The PDK used here is IHP SG13G2 with a modified .lib file: the timing, capacitance and power values were changed, while the .lef, .gds and wire RC files are unchanged. All results below are for the modified .lib, and differ from what the original PDK gives.

File: src/rtl/jze_predictor.sv
// JZE branch-direction predictor: 2-bit saturating counter table indexed by low PC bits.
// Optional statistics outputs pred_count/miss_count are enabled with JZE_PRED_STATS_EN.
module jze_predictor #(
  parameter int unsigned IDX_W    = 4,
  parameter logic [1:0]  CTR_INIT = 2'b01,
  parameter int unsigned MAX_WAIT = 32
) (
  input  logic        clk,
  input  logic        reset,
  input  logic [15:0] pc,
  input  logic        is_jze,
  input  logic        pred_req,
  input  logic        checked,
  input  logic        incorrect_pred,
  input  logic        correct_pred,
  output logic [1:0]  aux_pred_type,
  output logic        aux_last_pred,
  output logic        flush,
  output logic        timeout,
  output logic        busy
`ifdef JZE_PRED_STATS_EN
  ,
  output logic [15:0] pred_count,
  output logic [15:0] miss_count
`endif
);

  localparam int unsigned DEPTH     = 1 << IDX_W;
  localparam logic [7:0]  WAIT_LAST = 8'(MAX_WAIT - 1);

  typedef enum logic [1:0] {
    S_IDLE,
    S_WAIT_CHK,
    S_UPDATE
  } state_e;

  state_e             state_q, state_d;
  logic [1:0]         ctr_q [DEPTH];
  logic [1:0]         ctr_d [DEPTH];
  logic [IDX_W-1:0]   idx_q, idx_d;
  logic [7:0]         wait_cnt_q, wait_cnt_d;
  logic               checked_prev_q, checked_prev_d;
  logic               outcome_q, outcome_d;
  logic [1:0]         pred_type_q, pred_type_d;
  logic               last_pred_q, last_pred_d;
  logic               flush_q, flush_d;
  logic               timeout_q, timeout_d;
  logic               busy_q, busy_d;
  logic               chk_edge;
  logic [1:0]         cur_ctr;
  logic               unused_pc_hi;

  always_comb begin
    chk_edge       = checked & ~checked_prev_q;
    checked_prev_d = checked;
    cur_ctr        = ctr_q[idx_q];
    unused_pc_hi   = ^pc[15:IDX_W];

    state_d     = state_q;
    ctr_d       = ctr_q;
    idx_d       = idx_q;
    wait_cnt_d  = wait_cnt_q;
    outcome_d   = outcome_q;
    pred_type_d = pred_type_q;
    last_pred_d = last_pred_q;
    flush_d     = 1'b0;
    timeout_d   = 1'b0;

    case (state_q)
      S_IDLE: begin
        if (pred_req) begin
          if (is_jze) begin
            last_pred_d = ctr_q[pc[IDX_W-1:0]][1];
            pred_type_d = 2'b01;
            idx_d       = pc[IDX_W-1:0];
            wait_cnt_d  = '0;
            state_d     = S_WAIT_CHK;
          end else begin
            pred_type_d = 2'b00;
          end
        end
      end
      S_WAIT_CHK: begin
        wait_cnt_d = wait_cnt_q + 8'd1;
        // A check edge in the final wait cycle takes priority over the timeout.
        if (chk_edge) begin
          outcome_d = correct_pred;
          flush_d   = incorrect_pred;
          state_d   = S_UPDATE;
        end else if (wait_cnt_d == WAIT_LAST) begin
          timeout_d   = 1'b1;
          pred_type_d = 2'b00;
          state_d     = S_IDLE;
        end
      end
      S_UPDATE: begin
        if (outcome_q) begin
          ctr_d[idx_q] = (cur_ctr == 2'b11) ? cur_ctr : cur_ctr + 2'd1;
        end else begin
          ctr_d[idx_q] = (cur_ctr == 2'b00) ? cur_ctr : cur_ctr - 2'd1;
        end
        pred_type_d = 2'b00;
        state_d     = S_IDLE;
      end
      default: state_d = S_IDLE;
    endcase

    busy_d = (state_d != S_IDLE);
  end

  always_ff @(posedge clk or posedge reset) begin
    if (reset) begin
      state_q        <= S_IDLE;
      for (int unsigned i = 0; i < DEPTH; i++) ctr_q[i] <= CTR_INIT;
      idx_q          <= '0;
      wait_cnt_q     <= '0;
      checked_prev_q <= 1'b0;
      outcome_q      <= 1'b0;
      pred_type_q    <= '0;
      last_pred_q    <= 1'b0;
      flush_q        <= 1'b0;
      timeout_q      <= 1'b0;
      busy_q         <= 1'b0;
    end else begin
      state_q        <= state_d;
      ctr_q          <= ctr_d;
      idx_q          <= idx_d;
      wait_cnt_q     <= wait_cnt_d;
      checked_prev_q <= checked_prev_d;
      outcome_q      <= outcome_d;
      pred_type_q    <= pred_type_d;
      last_pred_q    <= last_pred_d;
      flush_q        <= flush_d;
      timeout_q      <= timeout_d;
      busy_q         <= busy_d;
    end
  end

  assign aux_pred_type = pred_type_q;
  assign aux_last_pred = last_pred_q;
  assign flush         = flush_q;
  assign timeout       = timeout_q;
  assign busy          = busy_q;

`ifdef JZE_PRED_STATS_EN
  logic [15:0] pred_cnt_q, pred_cnt_d;
  logic [15:0] miss_cnt_q, miss_cnt_d;

  always_comb begin
    pred_cnt_d = pred_cnt_q;
    miss_cnt_d = miss_cnt_q;
    if ((state_q == S_IDLE) && pred_req && is_jze && (pred_cnt_q != '1)) begin
      pred_cnt_d = pred_cnt_q + 16'd1;
    end
    if (flush_d && (miss_cnt_q != '1)) begin
      miss_cnt_d = miss_cnt_q + 16'd1;
    end
  end

  always_ff @(posedge clk or posedge reset) begin
    if (reset) begin
      pred_cnt_q <= '0;
      miss_cnt_q <= '0;
    end else begin
      pred_cnt_q <= pred_cnt_d;
      miss_cnt_q <= miss_cnt_d;
    end
  end

  assign pred_count = pred_cnt_q;
  assign miss_count = miss_cnt_q;
`endif

endmodule

File: config.mk
export PLATFORM = ihp-sg13g2
export DESIGN_NAME = jze_predictor
export DESIGN_NICKNAME = d
export VERILOG_FILES = /design/src/rtl/jze_predictor.sv
export SDC_FILE = /design/constraint.sdc
export NUM_CORES = 1
export LEC_CHECK = 0
export ABC_AREA = 1
export BUFFER_PORTS_ARGS = -buffer_cell sg13g2_buf_4
export CAP_MARGIN = 20
export CORE_MARGIN = 20
export CORE_UTILIZATION = 59
export CTS_BUF_LIST = sg13g2_buf_16
export CTS_CLUSTER_SIZE = 5
export DETAILED_ROUTE_END_ITERATION = 7
export LIB_FILES = /design/modified/sg13g2_stdcell_typ_1p20V_25C.lib
export PLACE_DENSITY_LB_ADDON = 0.3
export SETUP_SLACK_MARGIN = 0.05
export SYNTH_ARGS = -nofsm -noshare
export SYNTH_HDL_FRONTEND = slang
export SYNTH_SLANG_ARGS = --single-unit
File: constraint.sdc
create_clock -name clk -period 1.2 [get_ports clk]
set_input_delay 0 -clock clk [delete_from_list [all_inputs] [get_ports clk]]
set_output_delay 0 -clock clk [all_outputs]
set_load 0.005 [all_outputs]
File: ihp-sg13g2_excerpts/config.mk
# From ihp-sg13g2/config.mk (excerpt)
# The design's config.mk overrides what is set with ?=.
export DONT_USE_CELLS += \
sg13g2_lgcp_1 \
sg13g2_sighold \
sg13g2_slgcp_1 \
sg13g2_dfrbp_2
export IO_PLACER_V ?= Metal2
export IO_PLACER_H ?= Metal3
export MIN_ROUTING_LAYER    ?= Metal2
export MAX_ROUTING_LAYER    ?= Metal5
File: ihp-sg13g2_excerpts/tech.lef
# From ihp-sg13g2/lef/sg13g2_tech.lef (excerpt)
LAYER Metal1
  TYPE ROUTING ;
  DIRECTION HORIZONTAL ;
  PITCH 0.42 ;
  WIDTH 0.16 ;
END Metal1
LAYER Metal2
  TYPE ROUTING ;
  DIRECTION VERTICAL ;
  PITCH 0.48 ;
  WIDTH 0.20 ;
END Metal2
LAYER Metal3
  TYPE ROUTING ;
  DIRECTION HORIZONTAL ;
  PITCH 0.42 ;
  WIDTH 0.20 ;
END Metal3
LAYER Metal4
  TYPE ROUTING ;
  DIRECTION VERTICAL ;
  PITCH 0.48 ;
  WIDTH 0.20 ;
END Metal4
LAYER Metal5
  TYPE ROUTING ;
  DIRECTION HORIZONTAL ;
  PITCH 0.42 ;
  WIDTH 0.20 ;
END Metal5
# From ihp-sg13g2/lef/sg13g2_stdcell.lef (excerpt)
SITE CoreSite
  CLASS CORE ;
  SIZE 0.48 BY 3.78 ;
END CoreSite
File: ihp-sg13g2_excerpts/setRC.tcl
# From ihp-sg13g2/setRC.tcl (excerpt)
# Resistance in kohm and capacitance in pF, per um of wire. Final timing uses extracted values instead.
set_layer_rc -layer Metal2 -resistance 2.53519E-03 -capacitance 1.69121E-04
set_layer_rc -layer Metal3 -resistance 1.54329E-03 -capacitance 1.82832E-04
set_layer_rc -layer Metal4 -resistance 6.31424E-04 -capacitance 1.66454E-04
set_layer_rc -layer Metal5 -resistance 6.84051E-04 -capacitance 8.57431E-05
set_wire_rc -signal -resistance 2.07259E-03 -capacitance 1.73072E-04
set_wire_rc -clock -resistance 2.48603E-03 -capacitance 1.44812E-04
File: ihp-sg13g2_excerpts/modified/cells.lib
/* modified .lib (not the original values) */
/* Excerpt of the modified library that the flow read. It holds, for a selection of cell families,
   the type with the most instances after synthesis (run 1). It also covers part of the worst setup
   path after synthesis (run 1). Some of that path's arcs have their delay table, with only the
   index points near the path's slews and loads. Further tables are examples, with their first few
   index points only. Everything else is left out. */
/* /design/modified/sg13g2_stdcell_typ_1p20V_25C.lib (modified) */
library (sg13g2_stdcell_typ_1p20V_25C) {
  delay_model : table_lookup;
  capacitive_load_unit (1,pf);
  leakage_power_unit : "1pW";
  time_unit : "1ns";
  voltage_unit : "1V";
  nom_voltage : 1.2;
  power_lut_template (POWER_7x7ds1) {
    variable_1 : input_transition_time;
    variable_2 : total_output_net_capacitance;
  }
  lu_table_template (TIMING_DELAY_7x7ds1) {
    variable_1 : input_net_transition;
    variable_2 : total_output_net_capacitance;
  }
  power_lut_template (passive_POWER_7x1ds1) {
    variable_1 : input_transition_time;
  }
  cell (sg13g2_a21oi_2) {
    area : 14.5152;
    cell_leakage_power : 171.709;
    pin (Y) {
      direction : "output";
      function : "!((A1*A2)+B1)";
      max_capacitance : 0.6;
      timing () {
        related_pin : "A2";
        timing_sense : negative_unate;
        timing_type : combinational;
        cell_fall (TIMING_DELAY_7x7ds1) {
          index_1 ("0.0186, 0.0966");
          index_2 ("0.001, 0.0468");
          values ( \
            "0.0264713, 0.0896513", \
            "0.0446553, 0.113953" \
          );
        }
      }
      internal_power () {
        related_pin : "B1";
        rise_power (POWER_7x7ds1) {
          index_1 ("0.0186, 0.0966");
          index_2 ("0.001, 0.0468, 0.078");
          values ( \
            "0.00530751, 0.00652853, 0.00642901", \
            "0.0052911, 0.0060004, 0.00593715" \
          );
        }
      }
    }
    pin (A1) {
      direction : "input";
      capacitance : 0.00511548;
    }
    pin (A2) {
      direction : "input";
      capacitance : 0.00535065;
    }
    pin (B1) {
      direction : "input";
      capacitance : 0.0049633;
    }
  }
  cell (sg13g2_buf_1) {
    area : 7.2576;
    cell_leakage_power : 55.1585;
    pin (X) {
      direction : "output";
      function : "A";
      max_capacitance : 0.3;
    }
    pin (A) {
      direction : "input";
      capacitance : 0.00172018;
    }
  }
  cell (sg13g2_buf_8) {
    area : 23.5872;
    pin (X) {
      direction : "output";
      function : "A";
      max_capacitance : 2.4;
      timing () {
        related_pin : "A";
        timing_sense : positive_unate;
        timing_type : combinational;
        cell_fall (TIMING_DELAY_7x7ds1) {
          index_1 ("0.0186, 0.0966");
          index_2 ("0.001, 0.1872");
          values ( \
            "0.0416069, 0.0848654", \
            "0.0661307, 0.110188" \
          );
        }
      }
    }
    pin (A) {
      direction : "input";
      capacitance : 0.00650999;
    }
  }
  cell (sg13g2_dfrbpq_1) {
    area : 48.9888;
    cell_leakage_power : 515.621;
    pin (Q) {
      direction : "output";
      function : "IQ";
      max_capacitance : 0.3;
      timing () {
        related_pin : "CLK";
        timing_sense : non_unate;
        timing_type : rising_edge;
        cell_fall (TIMING_DELAY_7x7ds1) {
          index_1 ("0.0186, 0.0966");
          index_2 ("0.001, 0.0234");
          values ( \
            "0.172799, 0.234212", \
            "0.214921, 0.276475" \
          );
        }
      }
    }
    pin (CLK) {
      direction : "input";
      capacitance : 0.00232653;
      internal_power () {
        rise_power (passive_POWER_7x1ds1) {
          index_1 ("0.0186, 0.0966, 0.174");
          values ( \
            "0.0111573, 0.0107671, 0.0107938" \
          );
        }
      }
    }
    pin (D) {
      direction : "input";
      capacitance : 0.00119248;
    }
    pin (RESET_B) {
      direction : "input";
      capacitance : 0.00427279;
    }
    ff (IQ,IQN) {
      clear : "RESET_B'";
      clocked_on : "CLK";
      next_state : "D";
    }
  }
  cell (sg13g2_inv_1) {
    area : 5.4432;
    cell_leakage_power : 39.692;
    pin (Y) {
      direction : "output";
      function : "!(A)";
      max_capacitance : 0.3;
    }
    pin (A) {
      direction : "input";
      capacitance : 0.00252336;
    }
  }
  cell (sg13g2_inv_2) {
    area : 7.2576;
    pin (Y) {
      direction : "output";
      function : "!(A)";
      max_capacitance : 0.6;
      timing () {
        related_pin : "A";
        timing_sense : negative_unate;
        timing_type : combinational;
        cell_fall (TIMING_DELAY_7x7ds1) {
          index_1 ("0.0186, 0.0966");
          index_2 ("0.001, 0.0468");
          values ( \
            "0.0153995, 0.0637835", \
            "0.0304541, 0.104352" \
          );
        }
      }
    }
    pin (A) {
      direction : "input";
      capacitance : 0.00499389;
    }
  }
  cell (sg13g2_nand2_1) {
    area : 7.2576;
    cell_leakage_power : 48.7474;
    pin (Y) {
      direction : "output";
      function : "!(A*B)";
      max_capacitance : 0.3;
      internal_power () {
        related_pin : "B";
        rise_power (POWER_7x7ds1) {
          index_1 ("0.0186, 0.0966, 0.174");
          index_2 ("0.001, 0.0234, 0.039");
          values ( \
            "0.00140025, 0.00150616, 0.00148844", \
            "0.00129074, 0.00140844, 0.00141217", \
            "0.00137425, 0.00136417, 0.00139081" \
          );
        }
      }
    }
    pin (A) {
      direction : "input";
      capacitance : 0.00204901;
    }
    pin (B) {
      direction : "input";
      capacitance : 0.00211447;
    }
  }
  cell (sg13g2_nand2_2) {
    area : 10.8864;
    pin (Y) {
      direction : "output";
      function : "!(A*B)";
      max_capacitance : 0.6;
      timing () {
        related_pin : "B";
        timing_sense : negative_unate;
        timing_type : combinational;
        cell_rise (TIMING_DELAY_7x7ds1) {
          index_1 ("0.0186, 0.0966");
          index_2 ("0.001, 0.0468");
          values ( \
            "0.0196902, 0.0722598", \
            "0.0390182, 0.106803" \
          );
        }
      }
    }
    pin (A) {
      direction : "input";
      capacitance : 0.00397005;
    }
    pin (B) {
      direction : "input";
      capacitance : 0.00405632;
    }
  }
  cell (sg13g2_nor2_1) {
    area : 7.2576;
    cell_leakage_power : 60.5342;
    pin (Y) {
      direction : "output";
      function : "!(A+B)";
      max_capacitance : 0.3;
    }
    pin (A) {
      direction : "input";
      capacitance : 0.00234132;
    }
    pin (B) {
      direction : "input";
      capacitance : 0.00224768;
    }
  }
  cell (sg13g2_nor2_2) {
    area : 10.8864;
    pin (Y) {
      direction : "output";
      function : "!(A+B)";
      max_capacitance : 0.3;
      timing () {
        related_pin : "A";
        timing_sense : negative_unate;
        timing_type : combinational;
        cell_rise (TIMING_DELAY_7x7ds1) {
          index_1 ("0.0186, 0.0966, 0.174");
          index_2 ("0.001, 0.0234, 0.039");
          values ( \
            "0.0449098, 0.121071, 0.172778", \
            "0.07151, 0.156064, 0.208678", \
            "0.0850331, 0.183232, 0.238916" \
          );
        }
      }
    }
    pin (A) {
      direction : "input";
      capacitance : 0.00446856;
    }
    pin (B) {
      direction : "input";
      capacitance : 0.00431533;
    }
  }
  cell (sg13g2_o21ai_1) {
    area : 9.072;
    cell_leakage_power : 108.91;
    pin (Y) {
      direction : "output";
      function : "!((A1+A2)*B1)";
      max_capacitance : 0.3;
      timing () {
        related_pin : "A1";
        timing_sense : negative_unate;
        timing_type : combinational;
        cell_rise (TIMING_DELAY_7x7ds1) {
          index_1 ("0.0186, 0.0966, 0.174");
          index_2 ("0.001, 0.0234");
          values ( \
            "0.0655047, 0.219154", \
            "0.0934413, 0.250911", \
            "0.111606, 0.27809" \
          );
        }
      }
    }
    pin (A1) {
      direction : "input";
      capacitance : 0.00225894;
    }
    pin (A2) {
      direction : "input";
      capacitance : 0.0022382;
    }
    pin (B1) {
      direction : "input";
      capacitance : 0.00215045;
    }
  }
  cell (sg13g2_or2_1) {
    area : 9.072;
    cell_leakage_power : 71.2349;
    pin (X) {
      direction : "output";
      function : "(A+B)";
      max_capacitance : 0.3;
      timing () {
        related_pin : "A";
        timing_sense : positive_unate;
        timing_type : combinational;
        cell_rise (TIMING_DELAY_7x7ds1) {
          index_1 ("0.0186, 0.0966, 0.174");
          index_2 ("0.001, 0.0234, 0.039");
          values ( \
            "0.035511, 0.0770748, 0.104438", \
            "0.0589242, 0.100818, 0.128214", \
            "0.0740231, 0.116464, 0.143835" \
          );
        }
      }
    }
    pin (A) {
      direction : "input";
      capacitance : 0.00244406;
    }
    pin (B) {
      direction : "input";
      capacitance : 0.00227415;
    }
  }
  cell (sg13g2_tielo) {
    area : 7.2576;
    cell_leakage_power : 37.0227;
    pin (L_LO) {
      direction : "output";
      function : "0";
    }
  }
}
# results with the modified .lib
# --- After elaboration in Yosys (flattened, before gate mapping) ---
# Index checks and enable logic that the tools add are counted.
totals:
  ff_bits: 54
  latch_bits: 0
  ramBits: 0
  romBits: 0
  in_bits: 23
  output_inout_bits: 6
  wordCells: 85
  n_memories: 0
classes:
  add_sub_neg: 3
  mul: 0
  div_mod_pow: 0
  n_lt_le_gt_ge: 3
  n_eq_ne: 8
  shifts: 0
  n_mux: 31
  bitwise: 4
  reduce_logical: 10
op_table:
  columns: ["op", "n"]
  rows:
  - ["$bwmux 32", 2]
  - ["$mux 32", 1]
  - ["$mux 2", 14]
  - ["$bmux 2 s4", 2]
  - ["$mux 8", 2]
  - ["$pmux 8 s2", 1]
  - ["$ge 5x5->1 const B", 2]
  - ["$not 4->5", 2]
  - ["$add 8x1->8 const B", 1]
  - ["$demux 2 s4", 1]
  - ["$eq 8x5->1 const B", 1]
  - ["$ne 2x2->1 const B", 4]
  - ["$mux 1", 6]
  - ["$pmux 2 s3", 1]
  - ["$reduce_and 3->1", 2]
  - ["$lt 5x1->1 const B", 1]
  - ["$eq 2x2->1 const B", 2]
  - ["$logic_not 2->1", 2]
  - ["$pmux 2 s2", 1]
  - ["$reduce_and 4->1", 1]
  - ["$reduce_bool 2->1", 2]
  - ["$reduce_bool 3->1", 1]
  - ["$add 2x1->2 const B", 1]
  - ["$eq 2x1->1 const B", 1]
  - ["other kinds (5)", 5]

# --- Longest topological paths before layout ---
# Gate-level depths: netlist (run 1).
depth:
  ltp_word: 8
  depth_mapped: 13
  ltp_nobuf: 12

# --- Worst setup path before layout (run 1) ---
# OpenSTA, ideal clock, no wires.
synth_timing:
  kind: "register to register"
  from: "reg idx_q[1]"
  to: "reg ctr_q[17] in the netlist's numbering"
  setup_ns: 0.130
  t_arrival_ns: 0.746
  t_required_ns: 1.070
  path_slack_ns: 0.323
  stages_incl_launch_ff: 13
  n_path_buf: 1
  synth_period_minus_slack_ns: 0.877
  cell_sequence: "dfrbpq_1 -> nor2_2 -> nand2_2 -> nand2_2 -> inv_2 -> nand2_2 -> a21oi_2 -> nand2_2 -> nand2_2 -> nand2_2 -> nand2_2 -> buf_8 -> a21oi_2"
synth_via:
  elab_chain_cells: 8
  elab_cells_between_ends: 18
  cone_classes: "add/sub (2); order compare (2); eq/ne (1); mux (10); bitwise (1); reduce/logical (2)"
synth_lines:
  columns: ["element", "line", "text"]
  rows:
  - ["start: declaration", "40", "logic [IDX_W-1:0] idx_q, idx_d;"]
  - ["start signal: assignment", "127", "idx_q <= idx_d;"]
  - ["$not 4->5 *", "56, 98, 100", null]
  - ["$bmux 2 s4", "56", "cur_ctr = ctr_q[idx_q];"]
  - ["$mux 2 (implied by the code) (2 in a row)", "56", null]
  - ["$sub 2x1->2, or another cell as far along", "100", "ctr_d[idx_q] = (cur_ctr == 2'b00) ? cur_ctr : cur_ctr - 2'd1;"]
  - ["$mux 2 (on tied branches)", "100, 98", null]
  - ["$bwmux 32 (on tied branches)", "100, 98", null]
  - ["$mux 32 *", "97", "if (outcome_q) begin"]
  - ["end signal: assignment", "126", "ctr_q <= ctr_d;"]
  - ["end: declaration", "38", "logic [1:0] ctr_q [DEPTH];"]
# Every way passes the cells marked *; elsewhere a longest branch is shown, timed or not. The select of a mux whose other input is x is not followed.
# A chain may end at the register's enable or synchronous reset.

# --- Final worst setup path (run 1) ---
layout_timing:
  from: "reg idx_q[1]"
  to: "reg ctr_q[14] in the netlist's numbering"
# The elaborated chain is that of the path after synthesis.

# --- Cells and area after synthesis (run 1), for the excerpt's cell types ---
synth_cell_usage:
  columns: ["cell", "n", "total_area_um2"]
  rows:
  - ["inv_1", 66, 359.3]
  - ["nand2_1", 54, 391.9]
  - ["dfrbpq_1", 53, 2596.4]
  - ["nor2_1", 35, 254.0]
  - ["a21oi_2", 25, 362.9]
  - ["o21ai_1", 18, 163.3]
  - ["nand2_2", 11, 119.8]
  - ["inv_2", 4, 29.0]
  - ["nor2_2", 3, 32.7]
  - ["or2_1", 3, 27.2]
  - ["buf_1", 3, 21.8]
  - ["buf_8", 2, 47.2]
  - ["tielo", 1, 7.3]
  - ["types not in the excerpt (9)", 100, 957.9]
  - ["all cells", 378, 5370.5]

# --- Slew, load and delay along the worst setup path after synthesis (run 1) ---
# OpenSTA, ideal clock, no wires.
synth_launch:
  kind: "register to register"
  launch_clock_arrival_ns: 0.0000
synth_path_arcs:
  columns: ["cell", "arc", "edges", "input_transition_ns", "load_cap_pF", "cell_delay_ns", "out_arrival_ns"]
  rows:
  - ["dfrbpq_1", "CLK -> Q", "rise -> fall", 0.0000, 0.0154, 0.2023, 0.2023]
  - ["nor2_2", "A -> Y", "fall -> rise", 0.0625, 0.0275, 0.1545, 0.3568]
  - ["nand2_2", "A -> Y", "rise -> fall", 0.1515, 0.0039, 0.0526, 0.4094]
  - ["nand2_2", "A -> Y", "fall -> rise", 0.0377, 0.0051, 0.0251, 0.4346]
  - ["inv_2", "A -> Y", "rise -> fall", 0.0238, 0.0039, 0.0196, 0.4541]
  - ["nand2_2", "A -> Y", "fall -> rise", 0.0119, 0.0054, 0.0200, 0.4742]
  - ["a21oi_2", "A2 -> Y", "rise -> fall", 0.0192, 0.0060, 0.0334, 0.5076]
  - ["nand2_2", "B -> Y", "fall -> rise", 0.0303, 0.0040, 0.0262, 0.5339]
  - ["nand2_2", "A -> Y", "rise -> fall", 0.0191, 0.0078, 0.0343, 0.5682]
  - ["nand2_2", "A -> Y", "fall -> rise", 0.0301, 0.0040, 0.0222, 0.5904]
  - ["nand2_2", "A -> Y", "rise -> fall", 0.0168, 0.0225, 0.0594, 0.6498]
  - ["buf_8", "A -> X", "fall -> fall", 0.0628, 0.0516, 0.0674, 0.7172]
  - ["a21oi_2", "A1 -> Y", "fall -> rise", 0.0237, 0.0012, 0.0292, 0.7464]
synth_capture:
  t_arrival_ns: 0.7464
  t_required_ns: 1.0697
  path_slack_ns: 0.3233

# results with the modified .lib
==> flow_summary.toml, run 1 <==
[logic_synthesis]
syn_area_um2 = 5370
yosysWarnings = 1
synth_nets = 401
syn_inst = 378
synth_seq_cells = 53
ys_seq_area_frac = 0.483
yosysUniqueCellTypes = 22
synth_area_per_cell_um2 = 14.2

[power_and_ir_drop]
p_int_uw = 4740
p_sw_uw = 1590
power_frac_comb = 0.241
power.clock.fraction = 0.208
p_leak_uw = 0.131
irDropWorstVdd_mv = 8.87
sw_frac_of_total = 0.251
powerDensity_nw_per_um2 = 1020
seq_power_share = 0.551

[setup_path]
slowest_delay_ns = 0.25
cpMostUsedCell = "nand2_2"
crit_path_max_fanout = 7
critPathSlowestCell = "dfrbpq_2"
crit_path_end_kind = "flip-flop"
r2r-start = "idx_q[1]"
cp_data_arrival_time_ns = 1.03
path_class = "flip-flop to flip-flop"
crit_start = "idx_q[1]"
crit_chain = "buf_2 > nand2_1 > inv_1 > nand2b_1 > nand2_1 > or2_1 > a21oi_2 > nand2_2 > inv_2 > nand2_2 > nand2_2 > buf_1 > a21oi_1"
cp-start-kind = "flip-flop"
cp_data_required_time_ns = 1.16

[floorplanning]
rows = 24
ios = 29
tap_cells = 0
die-area_um2 = 18300
die_x_um = 135
start_util = 0.623
chipHeight_um = 135
core-area_um2 = 8620

[layout]
diodes = 0
drive_above_1_share = 0.175
nets = 451
area_delta_synth_final_pct = 14.9
layout_common_cells = "inv_1, nand2_1, dfrbpq_1, nand3_1, nor2_1"
utilization = 0.716
mostFrequentLayoutCell = "inv_1"

[placed_design]
place_congestion = 0.469
dp_hpwl_um = 7040
place.port_buffers = 15

[timing]
worst_slew_pin_slew_ns = 0.228
timing.fmax_ghz = 0.931
drv_fanout = 0
slew_viol_final = 0
setup_violations = 0
slew_headroom = 0.909
rsz0062_at_grt = "no"
clock-skew-final_ns = 0.00280
finalCriticalPeriod_ns = 1.07
hold_violations = 0
period_share = 0.895
fin_tns_setup_ns = 0

[cts]
root_buffer = "buf_16"
cts_buffer_depth = 2
path_clk_slew_ns = 0.01
h-tree-depth = 3
cts_inserted_buffers = 9
cts_sinks = 53
insertion_delay_ns = 0.09
cts_tree = "done"

[grt]
first_global_vias = 2517
gr-total-overflow = 0
busiest_layer = "Metal2"
metal3_usage = 0.112
antenna_found_initial = 0
grt_use_metal2 = 0.183
grt_pass1_wl_um = 14800
grt_use_total = 0.0713
use_metal4 = 0
grt_start_max_net_pins = 9

[detailed_routing]
drt-initial-drc-count = 143
wl_per_cell_um = 20.9
dr.pass1.iters = 4
postRouteAntennaNets = 0
drc_errors = 0
drt_wl_total_um = 8950
viasPerCell = 5.83
via_count = 2502

[run_status]
status = "finished clean"

[flow_run]
drv_cap = 0

[worst_hold_path]
hold_class = "primary input to flip-flop"
worstHoldStart = "incorrect_pred"
cells by family (layout without fill, tap and decap cells):
| family | after synthesis | after routing | synth area share |
|---|---|---|---|
| compound gates | 70 | 70 | 0.145 |
| simple gates | 177 | 177 | 0.281 |
| flops | 53 | 53 | 0.483 |
| buf+inv | 77 | 128 | 0.0885 |
| other cells | 1 | 1 | 0.00135 |
final cells by class:
type / instances / area [um2]
fill: 409 / 2450
clock buffer: 9 / 408
sequential: 53 / 2600
tie: 1 / 7.26
timing repair buffer: 46 / 457
clock inverter: 3 / 16.3
multi-input combinational: 247 / 2290
inverter: 70 / 390
cell usage after synthesis, drive strengths merged:
cell type  number  area (um2)
or2             3        27.2
nand2b         16         156
a22oi           2        21.7
inv            70         388
a221oi          1        14.5
o21ai          18         163
nand3          45         408
nand3b          7        88.9
buf             7        87.1
dfrbpq         53        2600
nor2           38         287
a21oi          49         581
tielo           1        7.26
nand4           3        32.7
nand2          65         512
power by group through the flow:
stage	Combinational (uW)	Sequential, uW	Clock [uW]
finish	1520	3480	1320
global route	1720	3530	1400
CTS	1520	3480	1350
detailed placement	1510	3490	0
global placement	1450	3480	0
floorplan	1160	3390	0
worst paths after layout:
path	endpoint	slack [ns]	depth (start not counted)
max	ctr_q[14]	0.13	13
min	flush	0.03	3
max reg2reg	ctr_q[14]	0.13	13
min reg2reg	aux_pred_type[0]	0.29	2
max in group asynchronous	ctr_q[15]	0.73	4
min in group asynchronous	ctr_q[2]	0.21	2
per-layer routing:
| metal | share of wire | wire length [um] | vias up |
|---|---|---|---|
| Metal1 | - | - | 1357 |
| Metal3 | 0.44 | 3930 | 48 |
| Metal4 | 0.026 | 236 | 0 |
| Metal5 | 0 | 0 | - |
| Metal2 | 0.53 | 4780 | 1097 |
metrics by stage:
stage          hold WS (ns)  area [um2]  total power [uW]  instances  setup slack, ns
6_report             0.0261        6170              6330        429            0.126
2_1_floorplan        0.0361        5370              4550        378            0.264
5_1_grt              0.0449        6170              6650        429           0.0648
3_3_place_gp         0.0785        5720              4930        416            0.119
4_1_cts              0.0198        6160              6350        429           0.0644
3_5_place_dp         0.0794        5720              5000        416           0.0712
state kept, by name, summed over array words and instances, names as in the netlist:
register	cells
flush	1
state_q	2
timeout	1
idx_q	4
aux_last_pred	1
busy	1
aux_pred_type	1
checked_prev_q	1
outcome_q	1
wait_cnt_q	8
ctr_q	32
critical path: cells and delay by family (launching register included):
kind | cells | cell delay (ns)
and+or+nand+nor | 7 | 0.28
buffers and inverters | 4 | 0.32
DFF | 1 | 0.25
AOI/OAI and AO/OA | 2 | 0.09
what timing repair did:
action	in CTS	in global routing
gates resized for setup	0	4
hold endpoints to repair	1	0
setup buffers	0	0
endpoints found under the setup margin	0	28
hold buffers	1	0
No activity file was read; power rests on OpenSTA's default activity.
==> inputs of run 2 (changes only) <==
--- a/config.mk
+++ b/config.mk
@@ -8,8 +8,10 @@
 export ABC_AREA = 1
 export BUFFER_PORTS_ARGS = -buffer_cell sg13g2_buf_4
 export CAP_MARGIN = 20
+export CELL_PAD_IN_SITES_DETAIL_PLACEMENT = 0
+export CELL_PAD_IN_SITES_GLOBAL_PLACEMENT = 1
 export CORE_MARGIN = 20
-export CORE_UTILIZATION = 59
+export CORE_UTILIZATION = 39
 export CTS_BUF_LIST = sg13g2_buf_16
 export CTS_CLUSTER_SIZE = 5
 export DETAILED_ROUTE_END_ITERATION = 7
# results with the modified .lib
==> run 2 against run 1 <==
Against the previous run:
- non-clock buffer count up 4
- worst setup slack improved by 0.033 ns
- cell area up 0.56%
- power increased by 1.4%
- clock skew shrank 0.00088 ns
- combinational power grew 3%
- clock power rose by 3%
- sequential cell count unchanged
- fmax grew 3.2%
- largest cell class unchanged
==> flow_summary.toml, run 2 (same netlist as run 1, synthesis figures left out) <==
[detailed_routing]
dr.pass1.iters = 4
metal4WireLength_um = 131
postRouteAntennaNets = 0
wirelength_metal2_um = 4930
via_count = 2548
drt_wl_total_um = 9810
drt-initial-drc-count = 103
route.metal3.wl_um = 4760
wl_per_cell_um = 22.7
drc_errors = 0
viasPerCell = 5.88

[cts]
cts_tree = "done"
cts_buffer_depth = 2
root_buffer = "buf_16"
path_clk_slew_ns = 0.02
h-tree-depth = 3
cts_sinks = 53
insertion_delay_ns = 0.10
cts_inserted_buffers = 9

[timing]
clock-skew-final_ns = 0.00192
finalCriticalPeriod_ns = 1.04
setup_violations = 0
drv_fanout = 0
worst_slew_pin_slew_ns = 0.160
slew_headroom = 0.936
hold_violations = 0
period_share = 0.868
slew_viol_final = 0
fin_tns_setup_ns = 0
rsz0062_at_grt = "no"
timing.fmax_ghz = 0.960

[layout]
regMostFlops = "ctr_q"
nFillCells = 820
diodes = 0
layout_common_cells = "inv_1, nand2_1, dfrbpq_1, nand3_1, nor2_1"
mostFrequentLayoutCell = "inv_1"
area_delta_synth_final_pct = 15.5
largestRegisters = "ctr_q (32), wait_cnt_q (8), idx_q (4)"
drive_above_1_share = 0.180
nets = 455
largest_reg_flops = 32

[power_and_ir_drop]
seq_power_share = 0.544
powerDensity_nw_per_um2 = 1030
power_frac_comb = 0.244
p_int_uw = 4760
irDropWorstVdd_mv = 12.9
p_sw_uw = 1650
finalPower_uw = 6410
sw_frac_of_total = 0.257
p_leak_uw = 0.310
power.clock.fraction = 0.212

[placed_design]
place.port_buffers = 15
place_congestion = 0.466
dp_hpwl_um = 7590

[setup_path]
crit_path_max_fanout = 7
crit_path_end_kind = "flip-flop"
path_class = "flip-flop to flip-flop"
cp_data_arrival_time_ns = 1.00
cp-start-kind = "flip-flop"
cp_data_required_time_ns = 1.16

[grt]
gr-total-overflow = 0
grt_start_max_net_pins = 9
antenna_found_initial = 0
grt_use_total = 0.0575
first_global_vias = 2698
grt_pass1_wl_um = 16000

[worst_hold_path]
hold_class = "primary input to flip-flop"

[run_status]
status = "finished clean"

[floorplanning]
start_util = 0.404
tap_cells = 0
rows = 30
die_x_um = 157
die-area_um2 = 24800
core-area_um2 = 13300
ios = 29
chipHeight_um = 157

[flow_run]
drv_cap = 0
run 2: cell types whose count changed in the layout (fill, tap and decap cells not counted), sizes merged:
| cell | previous run | this run |
|---|---|---|
| buf | 54 | 58 |
run 2: layer usage:
| layer | share of wire | vias up | global-route usage |
|---|---|---|---|
| Metal2 | 0.50 | 1156 | 0.132 |
| Metal5 | 0 | - | 0 |
| Metal4 | 0.013 | 0 | 0 |
| Metal3 | 0.48 | 32 | 0.101 |
| Metal1 | - | 1360 | - |
run 2: critical path, stage by stage (launching register included):
cell and delay (ns):
dfrbpq_2 0.24, nor2_2 0.08, buf_2 0.07, nand2b_1 0.03, nand2_1 0.05, or2_1 0.07
a21oi_2 0.04, nand2_2 0.04, inv_2 0.03, nand2_2 0.04, nand2_2 0.03, buf_1 0.12
a21oi_1 0.06
run 2: timing repair:
action	4_1_cts	5_1_grt
setup endpoints to repair	0	21
hold endpoints to repair	1	0
setup buffers	0	1
hold buffers	1	0
resized for setup	0	5
run 2: metrics by stage:
stage / instance area, um2 / instances / utilization / hold slack [ns] / setup WS [ns]
4_1_cts: 6190 / 432 / 0.466 / 0.00972 / 0.0856
3_3_place_gp: 5750 / 419 / 0.433 / 0.0779 / 0.114
3_5_place_dp: 5750 / 419 / 0.433 / 0.0785 / 0.0961
2_1_floorplan: 5370 / 378 / - / 0.0361 / 0.264
6_report: 6210 / 433 / 0.467 / 0.0209 / 0.159
5_1_grt: 6210 / 433 / 0.467 / 0.0186 / 0.0797
run 2: path summary, 6_finish.rpt:
path | end | slack, ns | cells past startpoint | from
worst max register to register | ctr_q[23] | 0.16 | 12 | idx_q[1]
min in group asynchronous | outcome_q | 0.20 | 2 | reset
worst min register to register | aux_pred_type[0] | 0.28 | 2 | aux_pred_type[0]
max in group asynchronous | aux_pred_type[0] | 0.71 | 4 | reset
worst min-delay path | flush | 0.02 | 3 | incorrect_pred
worst max-delay path | ctr_q[23] | 0.16 | 12 | idx_q[1]
run 2: layout make-up:
cell class / instances / area, um2 / share of cell area
inverter: 70 / 390 / 0.0629
clock buffer: 9 / 408 / 0.0658
tie: 1 / 7.26 / 0.00117
timing repair buffer: 50 / 492 / 0.0792
sequential: 53 / 2600 / 0.419
clock inverter: 3 / 16.3 / 0.00263
multi-input combinational: 247 / 2290 / 0.369
run 2: power groups by stage:
| stage | combinational [uW] | clock (uW) | sequential [uW] |
|---|---|---|---|
| detailed placement | 1560 | 0 | 3500 |
| global route | 1780 | 1460 | 3540 |
| global placement | 1530 | 0 | 3490 |
| floorplan | 1160 | 0 | 3390 |
| CTS | 1570 | 1390 | 3490 |
| finish | 1560 | 1360 | 3490 |
